$ cat config.mk
export PLATFORM = ihp-sg13g2
export DESIGN_NAME = pkt_len_tracker
export DESIGN_NICKNAME = d
export VERILOG_FILES = /design/src/rtl/pkt_len_tracker.sv
export SDC_FILE = /design/constraint.sdc
export NUM_CORES = 1
export LEC_CHECK = 0
export ABC_AREA = 1
export BUFFER_PORTS_ARGS = -buffer_cell sg13g2_buf_2
export CORE_ASPECT_RATIO = 0.75
export CORE_MARGIN = 20
export CORE_UTILIZATION = 50
export CTS_BUF_LIST = sg13g2_buf_4 sg13g2_buf_8
export CTS_CLUSTER_SIZE = 6
export DETAILED_ROUTE_END_ITERATION = 16
export PLACE_DENSITY = 0.91
export SYNTH_ARGS = -nofsm -noshare
export SYNTH_HDL_FRONTEND = slang
export SYNTH_SLANG_ARGS = --single-unit
$ cat constraint.sdc
create_clock -name aclk -period 1.9 [get_ports aclk]
set_input_delay 0.095 -clock aclk [delete_from_list [all_inputs] [get_ports aclk]]
set_output_delay 0.095 -clock aclk [all_outputs]
set_load 0.02 [all_outputs]
$ cat src/rtl/pkt_len_tracker.sv
// pkt_len_tracker: passive AXI-Stream tap that checks each packet's beat count
// against the length field in its header and stalls header parsing while payload
// beats are in flight.
// Optional statistics counters are enabled by defining PKT_LEN_TRACKER_STATS_EN.
module pkt_len_tracker #(
    parameter int TDATA_WIDTH    = 64,
    parameter int LEN_LSB        = 0,
    parameter int LEN_WIDTH      = 16,
    parameter int MAX_PKT_LENGTH = 9216,
    localparam int BYTES         = TDATA_WIDTH / 8,
    localparam int MAX_BEATS     = 1 + (MAX_PKT_LENGTH + BYTES - 1) / BYTES,
    localparam int CNT_W         = $clog2(MAX_BEATS + 1)
) (
    input  logic                   aclk,
    input  logic                   aresetn,
    input  logic                   s_tvalid,
    input  logic                   s_tready,
    input  logic [TDATA_WIDTH-1:0] s_tdata,
    input  logic                   s_tlast,
`ifdef PKT_LEN_TRACKER_STATS_EN
    input  logic                   stats_clr,
    output logic [31:0]            good_pkt_cnt,
    output logic [31:0]            err_pkt_cnt,
`endif
    output logic                   hdr_valid,
    output logic [LEN_WIDTH-1:0]   pkt_length,
    output logic [CNT_W-1:0]       beats_expected,
    output logic [CNT_W-1:0]       beat_cnt,
    output logic                   payload_active,
    output logic                   pkt_done,
    output logic                   err_short,
    output logic                   err_long,
    output logic                   err_oversize
);

    localparam int SHIFT = $clog2(BYTES);
    localparam logic [LEN_WIDTH:0] ROUND = (LEN_WIDTH + 1)'(BYTES - 1);
    localparam logic [31:0] MAX_LEN = 32'(MAX_PKT_LENGTH);

    typedef enum logic [1:0] {IDLE, PAYLOAD, DRAIN} state_t;

    state_t state, state_n;
    logic beat, oversize, unused_tdata;
    logic [LEN_WIDTH-1:0] len, pkt_length_n;
    logic [LEN_WIDTH:0] len_beats;
    logic [CNT_W-1:0] hdr_exp, cnt_inc, cnt_sat, beats_expected_n, beat_cnt_n;
    logic hdr_valid_n, pkt_done_n, err_short_n, err_long_n, err_oversize_n;

    assign beat         = s_tvalid & s_tready;
    assign len          = s_tdata[LEN_LSB +: LEN_WIDTH];
    // Only the length field is consumed; the rest of the beat is folded into a sink.
    assign unused_tdata = ^s_tdata;
    // One extra bit keeps the round-up sum from wrapping for the largest length.
    assign len_beats    = ({1'b0, len} + ROUND) >> SHIFT;
    assign hdr_exp      = CNT_W'(len_beats + (LEN_WIDTH + 1)'(1));
    assign oversize     = 32'(len) > MAX_LEN;
    assign cnt_inc      = beat_cnt + CNT_W'(1);
    assign cnt_sat      = &beat_cnt ? beat_cnt : cnt_inc;

    // Next-state and next-output decode for every accepted beat.
    always_comb begin
        state_n          = state;
        pkt_length_n     = pkt_length;
        beats_expected_n = beats_expected;
        beat_cnt_n       = beat_cnt;
        hdr_valid_n      = 1'b0;
        pkt_done_n       = 1'b0;
        err_short_n      = 1'b0;
        err_long_n       = 1'b0;
        err_oversize_n   = 1'b0;
        case (state)
            IDLE: if (beat) begin
                pkt_length_n     = len;
                beats_expected_n = hdr_exp;
                beat_cnt_n       = CNT_W'(1);
                hdr_valid_n      = 1'b1;
                if (oversize) begin
                    err_oversize_n = 1'b1;
                    pkt_done_n     = s_tlast;
                    state_n        = s_tlast ? IDLE : DRAIN;
                end else if (s_tlast) begin
                    pkt_done_n  = 1'b1;
                    err_short_n = hdr_exp > CNT_W'(1);
                end else begin
                    err_long_n = hdr_exp == CNT_W'(1);
                    state_n    = (hdr_exp == CNT_W'(1)) ? DRAIN : PAYLOAD;
                end
            end
            PAYLOAD: if (beat) begin
                beat_cnt_n = cnt_inc;
                if (s_tlast) begin
                    pkt_done_n  = 1'b1;
                    err_short_n = cnt_inc < beats_expected;
                    state_n     = IDLE;
                end else if (cnt_inc == beats_expected) begin
                    err_long_n = 1'b1;
                    state_n    = DRAIN;
                end
            end
            DRAIN: if (beat) begin
                beat_cnt_n = cnt_sat;
                pkt_done_n = s_tlast;
                state_n    = s_tlast ? IDLE : DRAIN;
            end
            default: state_n = IDLE;
        endcase
    end

    // State register and registered outputs; reset abandons any packet in flight.
    always_ff @(posedge aclk or negedge aresetn) begin
        if (!aresetn) begin
            state          <= IDLE;
            pkt_length     <= '0;
            beats_expected <= '0;
            beat_cnt       <= '0;
            hdr_valid      <= 1'b0;
            payload_active <= 1'b0;
            pkt_done       <= 1'b0;
            err_short      <= 1'b0;
            err_long       <= 1'b0;
            err_oversize   <= 1'b0;
        end else begin
            state          <= state_n;
            pkt_length     <= pkt_length_n;
            beats_expected <= beats_expected_n;
            beat_cnt       <= beat_cnt_n;
            hdr_valid      <= hdr_valid_n;
            payload_active <= state_n != IDLE;
            pkt_done       <= pkt_done_n;
            err_short      <= err_short_n;
            err_long       <= err_long_n;
            err_oversize   <= err_oversize_n;
        end
    end

`ifdef PKT_LEN_TRACKER_STATS_EN
    logic err_seen, pkt_bad;

    assign pkt_bad = err_seen | err_short_n | err_long_n | err_oversize_n;

    // Per-packet tally: errors earlier in the packet are remembered until it closes.
    always_ff @(posedge aclk or negedge aresetn) begin
        if (!aresetn) begin
            err_seen     <= 1'b0;
            good_pkt_cnt <= '0;
            err_pkt_cnt  <= '0;
        end else begin
            err_seen <= pkt_done_n ? 1'b0 : (err_seen | err_long_n | err_oversize_n);
            if (stats_clr) begin
                good_pkt_cnt <= '0;
                err_pkt_cnt  <= '0;
            end else if (pkt_done_n) begin
                if (pkt_bad)
                    err_pkt_cnt <= &err_pkt_cnt ? err_pkt_cnt : err_pkt_cnt + 32'd1;
                else
                    good_pkt_cnt <= &good_pkt_cnt ? good_pkt_cnt : good_pkt_cnt + 32'd1;
            end
        end
    end
`endif

endmodule

==> results of run 1 <==
## routing by layer
| layer | GRT usage, % | vias up |
|---|---|---|
| Metal1 | - | 1365 |
| Metal2 | 16.2 | 1092 |
| Metal3 | 11.9 | 77 |
| Metal4 | 0 | 2 |
| Metal5 | 0 | - |
## stage by stage
step	utilization [%]	power, uW
after global placement	61.5	2130
final	64.0	2530
after CTS	63.1	2540
after global routing	64.0	2640
after detailed placement	61.5	2150
after floorplan	-	1910
## cells by family (layout without fill, tap and decap cells)
group           after synthesis  after routing  synth area share, %
xor+xnor                     16             16                 4.79
buf+inv                      63            162                 7.34
compound gates               57             57                 11.2
simple gates                167            167                 28.3
mux                           5              5                 1.87
flops                        46             46                 46.5
## where the power goes
part | total, uW | switching, uW | internal (uW)
combinational | 570 | 338 | 231
sequential | 1570 | 65.3 | 1500
clock | 391 | 214 | 177
total | 2530 | 617 | 1910
## worst max-delay path: stages, from the launching register on
cell	delay, ns
dfrbpq_2	0.20
nand3_1	0.12
nor2_2	0.10
nand3_1	0.11
nand3b_1	0.15
inv_1	0.05
nand3_1	0.15
xnor2_1	0.21
inv_2	0.07
nand2_1	0.04
nand3_1	0.13
buf_1	0.12
nor2_1	0.08
nand3_1	0.10
a21oi_2	0.09
## placed cells by master, fill, tap and decap left out, drive strengths merged
cell type  netlist  routed
a21o             4       4
a21oi           28      28
a22oi            1       1
and2             2       2
buf              7     104
dfrbpq          46      46
inv             56      58
mux2             5       5
nand2           56      56
nand2b           5       5
nand3           32      32
nand3b           4       4
nand4            2       2
nor2            50      50
nor2b            8       8
nor3             8       8
o21ai           24      24
xnor2           15      15
xor2             1       1
## layout make-up
cell class / count / area [sq um]
Fill cell: 472 / 3240
Sequential cell: 46 / 2260
Multi-Input combinational cell: 245 / 2250
Timing Repair Buffer: 95 / 806
Inverter: 56 / 307
Clock buffer: 9 / 131
Clock inverter: 2 / 10.9
## cells in the mapped netlist, types with 6 or more instances
cell and instances:
xnor2_1 15, nor2_1 48, dfrbpq_1 46, buf_1 7, nor2b_1 7, inv_1 56, nand3_1 32, nor3_1 6
a21oi_1 26, nand2_1 55, o21ai_1 24
## sequential cells by signal (all words and copies together), names as in the netlist
register        flops
err_short           1
payload_active      1
err_oversize        1
pkt_length         16
state               2
err_long            1
pkt_done            1
beats_expected     11
beat_cnt           11
hdr_valid           1
## how the worst min path moves through the flow
stage / start / to / slack [ns] / depth (start not counted)
after detailed placement: s_tlast / err_short / 0.29 / 3
after CTS: s_tlast / err_short / 0.03 / 3
final: s_tlast / err_short / 0.04 / 3
after global placement: s_tdata[0] / pkt_length[0] / 0.29 / 2
after floorplan: s_tlast / err_short / 0.18 / 2
after global routing: s_tlast / err_short / 0.03 / 3
## what timing repair did
| action | CTS | global route |
|---|---|---|
| setup buffers | 0 | 10 |
| gates resized for setup | 0 | 5 |
| endpoints found under the setup margin | 0 | 12 |
| hold buffers | 0 | 0 |
==> impl_metrics.py, run 1 <==
metrics = {
    "pwr": {
        "ir_drop_mv": 6.63,
        "p_leak_uw": 0.230,
        "p_per_area_nw_per_um2": 439,
    },
    "sta": {
        "skew_ns": 0.00676,
        "drv_slew": 0,
        "setup_viol": 0,
        "slew_headroom_pct": 89.8,
        "period_share_pct": 97.4,
        "hold_slack_ns": 0.0433,
        "finalWorstSetupSlack_ns": 0.0491,
        "post-route-min-period_ns": 1.85,
        "worst_pin_slew_ns": 0.255,
        "hold_violations": 0,
        "tns_ns": 0,
        "max_freq_ghz": 0.540,
        "fanout_violations": 0,
    },
    "die": {
        "row_count": 21,
        "taps": 0,
        "initial_core_util_pct": 53.9,
        "dieArea_sq_um": 19300,
        "io-pin-count": 113,
        "core_sq_um": 8990,
        "die_y_um": 125,
        "die_w_um": 154,
    },
    "cells_and_area": {
        "nNetsFinal": 522,
        "instances_no_fill": 453,
        "area_growth_pct": 18.8,
        "drive_gt1_share_pct": 19.0,
        "final_area_sq_um": 5760,
        "diodes": 0,
    },
    "worst_setup_path": {
        "ff2ff_path_depth": 14,
        "r2r-end": "err_long",
        "start_kind": "flip-flop",
        "worstPathRequired_ns": 2.01,
        "arrival_ns": 1.96,
        "cp-startpoint": "beat_cnt[2]",
        "r2r_start": "beat_cnt[2]",
        "rrSetupSlack_ns": 0.05,
        "crit_path_end_kind": "flip-flop",
        "cp_max_fo": 3,
        "cp-endpoint": "err_long",
        "crit_type": "reg2reg",
    },
    "clocking": {
        "cts.path.max_buffers": 2,
        "clk_latency_ns": 0.24,
        "cts.sinks": 46,
        "cts_tree": "built",
        "clk_pin_slew_ns": 0.05,
        "cts_buffers": 9,
        "htreeDepth": 3,
        "cts-root-buf": "buf_4",
    },
    "drt": {
        "top_layer": "Metal5",
        "wirelength_um": 9940,
        "wl_metal3_um": 4530,
        "wire_per_inst_um": 21.9,
        "wl_metal4_um": 431,
        "first_pass_iters": 4,
        "vias_per_cell": 5.60,
        "drc_errors": 0,
        "wirelength_metal2_um": 4950,
        "drt_iter0_markers": 111,
        "vias": 2536,
        "route.antenna.remaining_nets": 0,
    },
    "synthesis": {
        "yosys_most_used_dff": "dfrbpq_1",
        "yosysSeqAreaShare_pct": 46.5,
        "ys_top_cells_by_area": "dfrbpq_1 (46%), nand2_1 (8.2%), nor2_1 (7.2%)",
        "yosysWarnings": 1,
        "syn_inst": 354,
        "synth_seq_cells": 46,
        "synth_top_area_share_pct": 46.5,
        "synth_area_sq_um": 4850,
        "synth_cell_types": 24,
        "synth_fp_nets": 423,
        "synth_top_cell_by_area": "dfrbpq_1",
        "avgSynthCellArea_sq_um": 13.7,
    },
    "grt": {
        "track_usage_pct": 6.89,
        "grt_start_max_net_pins": 9,
        "gr-total-overflow": 0,
        "antenna_found_initial": 0,
        "grt_pass1_wl_um": 15000,
        "grt_pass1_vias": 2447,
    },
    "place": {
        "port_buffers": 64,
        "dp_slack_ns": 0.0546,
        "postPlaceCellArea_sq_um": 5530,
        "dp_cells": 432,
        "gp_congestion": 0.545,
        "dp_hpwl_um": 7980,
    },
    "run": {
        "maxCapViolations": 0,
    },
    "min_path": {
        "hold_path.class": "in2reg",
    },
    "outcome": {
        "status": "complete, no violations",
    },
}
Power figures use the tool's default switching activity.
==> run 2: changes to the inputs <==
Settings changed: MAX_ROUTING_LAYER set to Metal4.
==> impl_metrics.py, run 2 (synthesis results as in run 1) <==
metrics = {
    "outcome": {
        "status": "complete, no violations",
    },
    "pwr": {
        "p_total_uw": 2530,
        "p_leak_uw": 0.230,
        "p_per_area_nw_per_um2": 439,
        "ir_drop_mv": 6.63,
    },
    "drt": {
        "vias_per_cell": 5.59,
        "route.antenna.remaining_nets": 0,
        "wirelength_um": 9860,
        "drt_iter0_markers": 79,
        "wirelength_metal2_um": 4950,
        "wl_metal4_um": 375,
        "wire_per_inst_um": 21.8,
        "vias": 2534,
        "drc_errors": 0,
        "first_pass_iters": 4,
        "wl_metal3_um": 4530,
    },
    "sta": {
        "slew_headroom_pct": 89.9,
        "period_share_pct": 96.1,
        "drv_slew": 0,
        "hold_violations": 0,
        "skew_ns": 0.00603,
        "max_freq_ghz": 0.548,
        "worst_pin_slew_ns": 0.254,
        "fanout_violations": 0,
        "post-route-min-period_ns": 1.83,
        "tns_ns": 0,
        "hold_slack_ns": 0.0522,
        "setup_viol": 0,
    },
    "worst_setup_path": {
        "path_depth": 14,
        "arrival_ns": 1.93,
        "slowest_delay_ns": 0.20,
        "crit_type": "reg2reg",
        "crit_path_end_kind": "flip-flop",
        "cp-startpoint": "beat_cnt[2]",
        "rrSetupSlack_ns": 0.07,
        "r2r_start": "beat_cnt[2]",
        "worstPathRequired_ns": 2.01,
        "critPathBufInv": 3,
        "worstPathCellList": "nand3_1 -> nor2_2 -> nand3_1 -> nand3b_1 -> inv_1 -> nand3_1 -> xnor2_1 -> inv_2 -> nand2_1 -> nand3_1 -> buf_1 -> nor2_1 -> nand3_1 -> a21oi_2",
        "cp-endpoint": "err_long",
        "cp_slowest_cell": "dfrbpq_2",
        "r2r-end": "err_long",
        "crit_family": "simple AND/OR/NAND/NOR gates",
        "ff2ff_path_depth": 14,
        "cp_common_cell": "nand3_1",
        "cp_max_fo": 3,
        "start_kind": "flip-flop",
    },
    "cells_and_area": {
        "top_register": "pkt_length",
        "instances_no_fill": 453,
        "area_growth_pct": 18.8,
        "largest_reg_flops": 16,
        "diodes": 0,
        "final_cell_mix": "buf_2 (64), inv_1 (57), nand2_1 (55), nor2_1 (48), dfrbpq_1 (44)",
        "register_area_sq_um": 2260,
        "nNetsFinal": 522,
        "multi_input_area_sq_um": 2250,
        "final_area_sq_um": 5760,
        "fill_cells": 472,
        "layout_commonest_cell": "buf_2",
        "drive_gt1_share_pct": 19.0,
        "top_regs": "pkt_length: 16 flops, beat_cnt: 11 flops, beats_expected: 11 flops",
    },
    "grt": {
        "grt_pass1_wl_um": 15000,
        "gr-total-overflow": 0,
        "antenna_found_initial": 0,
        "track_usage_pct": 9.61,
        "grt_start_max_net_pins": 9,
        "grt_pass1_vias": 2459,
    },
    "place": {
        "dp_hpwl_um": 7980,
        "dp_cells": 432,
        "gp_congestion": 0.678,
        "port_buffers": 64,
        "postPlaceCellArea_sq_um": 5530,
    },
    "clocking": {
        "cts_hold_buf": 0,
        "cts_tree": "built",
        "cts-root-buf": "buf_4",
        "cts.path.max_buffers": 2,
        "cts.sinks": 46,
        "htreeDepth": 3,
        "cts_buffers": 9,
        "clk_latency_ns": 0.24,
        "clk_pin_slew_ns": 0.05,
    },
    "die": {
        "die_y_um": 125,
        "dieArea_sq_um": 19300,
        "core_sq_um": 8990,
        "die_w_um": 154,
        "row_count": 21,
        "initial_core_util_pct": 53.9,
        "io-pin-count": 113,
        "taps": 0,
    },
    "min_path": {
        "hold_path.class": "in2reg",
    },
    "run": {
        "maxCapViolations": 0,
    },
}
-- run 2: cell counts in the layout (fill, tap and decap cells not counted) --
Identical to the previous run, type by type.
-- run 2: worst min-delay path: cells and delay by family --
| kind | cells | cell delay (ns) |
|---|---|---|
| buf+inv | 1 | 0.08 |
| simple gates | 1 | 0.04 |
| compound gates | 1 | 0.04 |
-- run 2: area by class of cell --
cell class | instances | share of cell area [%]
multi-input combinational | 245 | 39.0
clock inverter | 2 | 0.189
inverter | 56 | 5.33
timing repair buffer | 95 | 14.0
sequential | 46 | 39.2
clock buffer | 9 | 2.27
-- run 2: through the flow --
step           utilization, %  setup slack, ns
2_1_floorplan               -           0.0730
3_3_place_gp             61.5            0.139
3_5_place_dp             61.5           0.0546
4_1_cts                  63.1           0.0321
5_1_grt                  64.0          -0.0959
6_report                 64.0           0.0738
-- run 2: worst min-delay path by stage --
stage | to | cells after the start | from | slack [ns]
after floorplan | err_short | 2 | s_tlast | 0.18
after global placement | pkt_length[0] | 2 | s_tdata[0] | 0.29
after detailed placement | err_short | 3 | s_tlast | 0.29
after CTS | err_short | 3 | s_tlast | 0.03
after global routing | err_short | 3 | s_tlast | 0.03
final | err_short | 3 | s_tlast | 0.05
-- run 2: what timing repair did --
action	4_1_cts	5_1_grt
resized for setup	0	5
setup endpoints to repair	0	12
hold endpoints to repair	0	0
setup buffers	0	10
-- run 2: routing by layer --
metal	vias to the layer above	global-route usage (%)	part of all wire [%]
Metal1	1366	-	-
Metal2	1089	16.2	50
Metal3	79	11.9	46
Metal4	0	0	3.8
Metal5	-	-	0
-- run 2: report_power, final --
part	switching, uW	total (uW)	internal [uW]
Clock	213	391	177
Sequential	66.0	1570	1500
Combinational	338	569	231
==> run 3: changes to the inputs <==
Settings changed: REMOVE_ABC_BUFFERS set to 1.
==> impl_metrics.py, run 3 (synthesis results as in run 1) <==
metrics = {
    "outcome": {
        "status": "complete, no violations",
    },
    "die": {
        "dieArea_sq_um": 19300,
        "io-pin-count": 113,
        "taps": 0,
        "die_w_um": 154,
        "initial_core_util_pct": 53.9,
        "core_sq_um": 8990,
        "row_count": 21,
        "die_y_um": 125,
    },
    "worst_setup_path": {
        "start_kind": "flip-flop",
        "cp_max_fo": 3,
        "arrival_ns": 1.83,
        "worstPathRequired_ns": 2.01,
        "crit_type": "reg2reg",
        "crit_path_end_kind": "flip-flop",
    },
    "sta": {
        "setup_viol": 0,
        "drv_slew": 0,
        "post-route-min-period_ns": 1.72,
        "period_share_pct": 90.7,
        "worst_pin_slew_ns": 0.246,
        "max_freq_ghz": 0.581,
        "finalWorstSetupSlack_ns": 0.177,
        "fanout_violations": 0,
        "skew_ns": 0.00640,
        "hold_violations": 0,
        "slew_headroom_pct": 90.2,
        "rsz0062_at_grt": "false",
    },
    "drt": {
        "wirelength_um": 9750,
        "route.antenna.remaining_nets": 0,
        "wire_per_inst_um": 21.7,
        "vias_per_cell": 5.47,
        "drt_iter0_markers": 113,
        "vias": 2460,
        "first_pass_iters": 4,
        "drc_errors": 0,
    },
    "pwr": {
        "p_leak_uw": 0.228,
        "p_total_uw": 2510,
        "ir_drop_mv": 4.24,
        "p_per_area_nw_per_um2": 439,
    },
    "clocking": {
        "cts.path.max_buffers": 2,
        "cts.sinks": 46,
        "clk_latency_ns": 0.22,
        "cts_hold_buf": 0,
        "htreeDepth": 3,
        "cts-root-buf": "buf_4",
        "clk_pin_slew_ns": 0.05,
        "cts_tree": "built",
        "cts_buffers": 9,
    },
    "place": {
        "port_buffers": 64,
        "dp_slack_ns": 0.0542,
        "dp_hpwl_um": 8110,
        "gp_congestion": 0.649,
    },
    "cells_and_area": {
        "largest_reg_flops": 16,
        "top_register": "pkt_length",
        "multi_input_area_sq_um": 2240,
        "nNetsFinal": 519,
        "layout_commonest_cell": "buf_2",
        "area_growth_pct": 18.1,
        "diodes": 0,
        "top_regs": "pkt_length: 16 flops, beat_cnt: 11 flops, beats_expected: 11 flops",
        "drive_gt1_share_pct": 18.2,
        "fill_cells": 504,
        "final_cell_mix": "buf_2 (64), inv_1 (57), nand2_1 (55), nor2_1 (48), dfrbpq_1 (46)",
        "register_area_sq_um": 2250,
    },
    "grt": {
        "grt_pass1_wl_um": 15500,
        "track_usage_pct": 9.74,
        "grt_start_max_net_pins": 9,
        "gr-total-overflow": 0,
        "antenna_found_initial": 0,
        "grt_pass1_vias": 2498,
    },
    "min_path": {
        "hold_path.class": "in2reg",
    },
    "run": {
        "maxCapViolations": 0,
    },
}
## run 3: cell count changes in the layout (fill, tap and decap cells not counted)
cell	before	now
buf_1	31	28
dfrbpq_1	44	46
dfrbpq_2	2	0
a21oi_1	25	26
a21oi_2	3	2
nor2b_1	6	7
nor2b_2	2	1
## run 3: worst paths after layout
path | from | to | slack, ns | depth (start not counted)
max in group asynchronous | aresetn | beat_cnt[7] | 1.33 | 3
hold / removal | s_tlast | err_short | 0.06 | 3
setup / recovery | beat_cnt[2] | payload_active | 0.18 | 14
setup reg to reg | beat_cnt[2] | payload_active | 0.18 | 14
hold reg to reg | state[0] | pkt_done | 0.30 | 1
min in group asynchronous | aresetn | state[1] | 0.26 | 2
## run 3: critical path, cell delays in order (launching register included)
cell      delay, ns
dfrbpq_1       0.21
nand3_1        0.13
nor2_2         0.11
nand3_1        0.10
nand3b_1       0.14
buf_1          0.12
xnor2_1        0.14
nand2b_1       0.09
nand3_1        0.11
nor2b_1        0.09
nand2_2        0.07
nor3_2         0.11
nor2b_1        0.07
a21oi_2        0.07
nand3_1        0.07
## run 3: repair_timing
| action | 4_1_cts | 5_1_grt |
|---|---|---|
| endpoints found under the setup margin | 0 | 5 |
| setup buffers | 0 | 5 |
| resized for setup | 0 | 1 |
## run 3: stage by stage
stage / instance area, sq um / std cells / util [%] / TNS (ns) / hold slack, ns
4_1_cts: 5680 / 445 / 63.2 / 0 / 0.0478
5_1_grt: 5720 / 450 / 63.6 / 0 / 0.0453
6_report: 5720 / 450 / 63.6 / 0 / 0.0581
3_5_place_dp: 5540 / 434 / 61.6 / 0 / 0.293
2_1_floorplan: 4800 / 347 / - / -0.165 / 0.181
3_3_place_gp: 5540 / 434 / 61.6 / 0 / 0.285
## run 3: power breakdown
group	total, uW	switching (uW)	internal [uW]
logic	568	339	228
registers	1560	64.2	1500
clock network	382	204	177
## run 3: layout make-up
class / count / area share (%)
clock buffers: 9 / 2.28
clock inverters: 2 / 0.190
inverters: 56 / 5.36
multi-input cells: 245 / 39.1
flip-flops and latches: 46 / 39.4
repair buffers: 92 / 13.7
## run 3: metal layers
layer   wire (um)  up-vias  track usage [%]
Metal2       5140     1056             17.2
Metal5          0        -                -
Metal1          -     1362                -
Metal3       4390       42             11.4
Metal4        219        0           0.0958
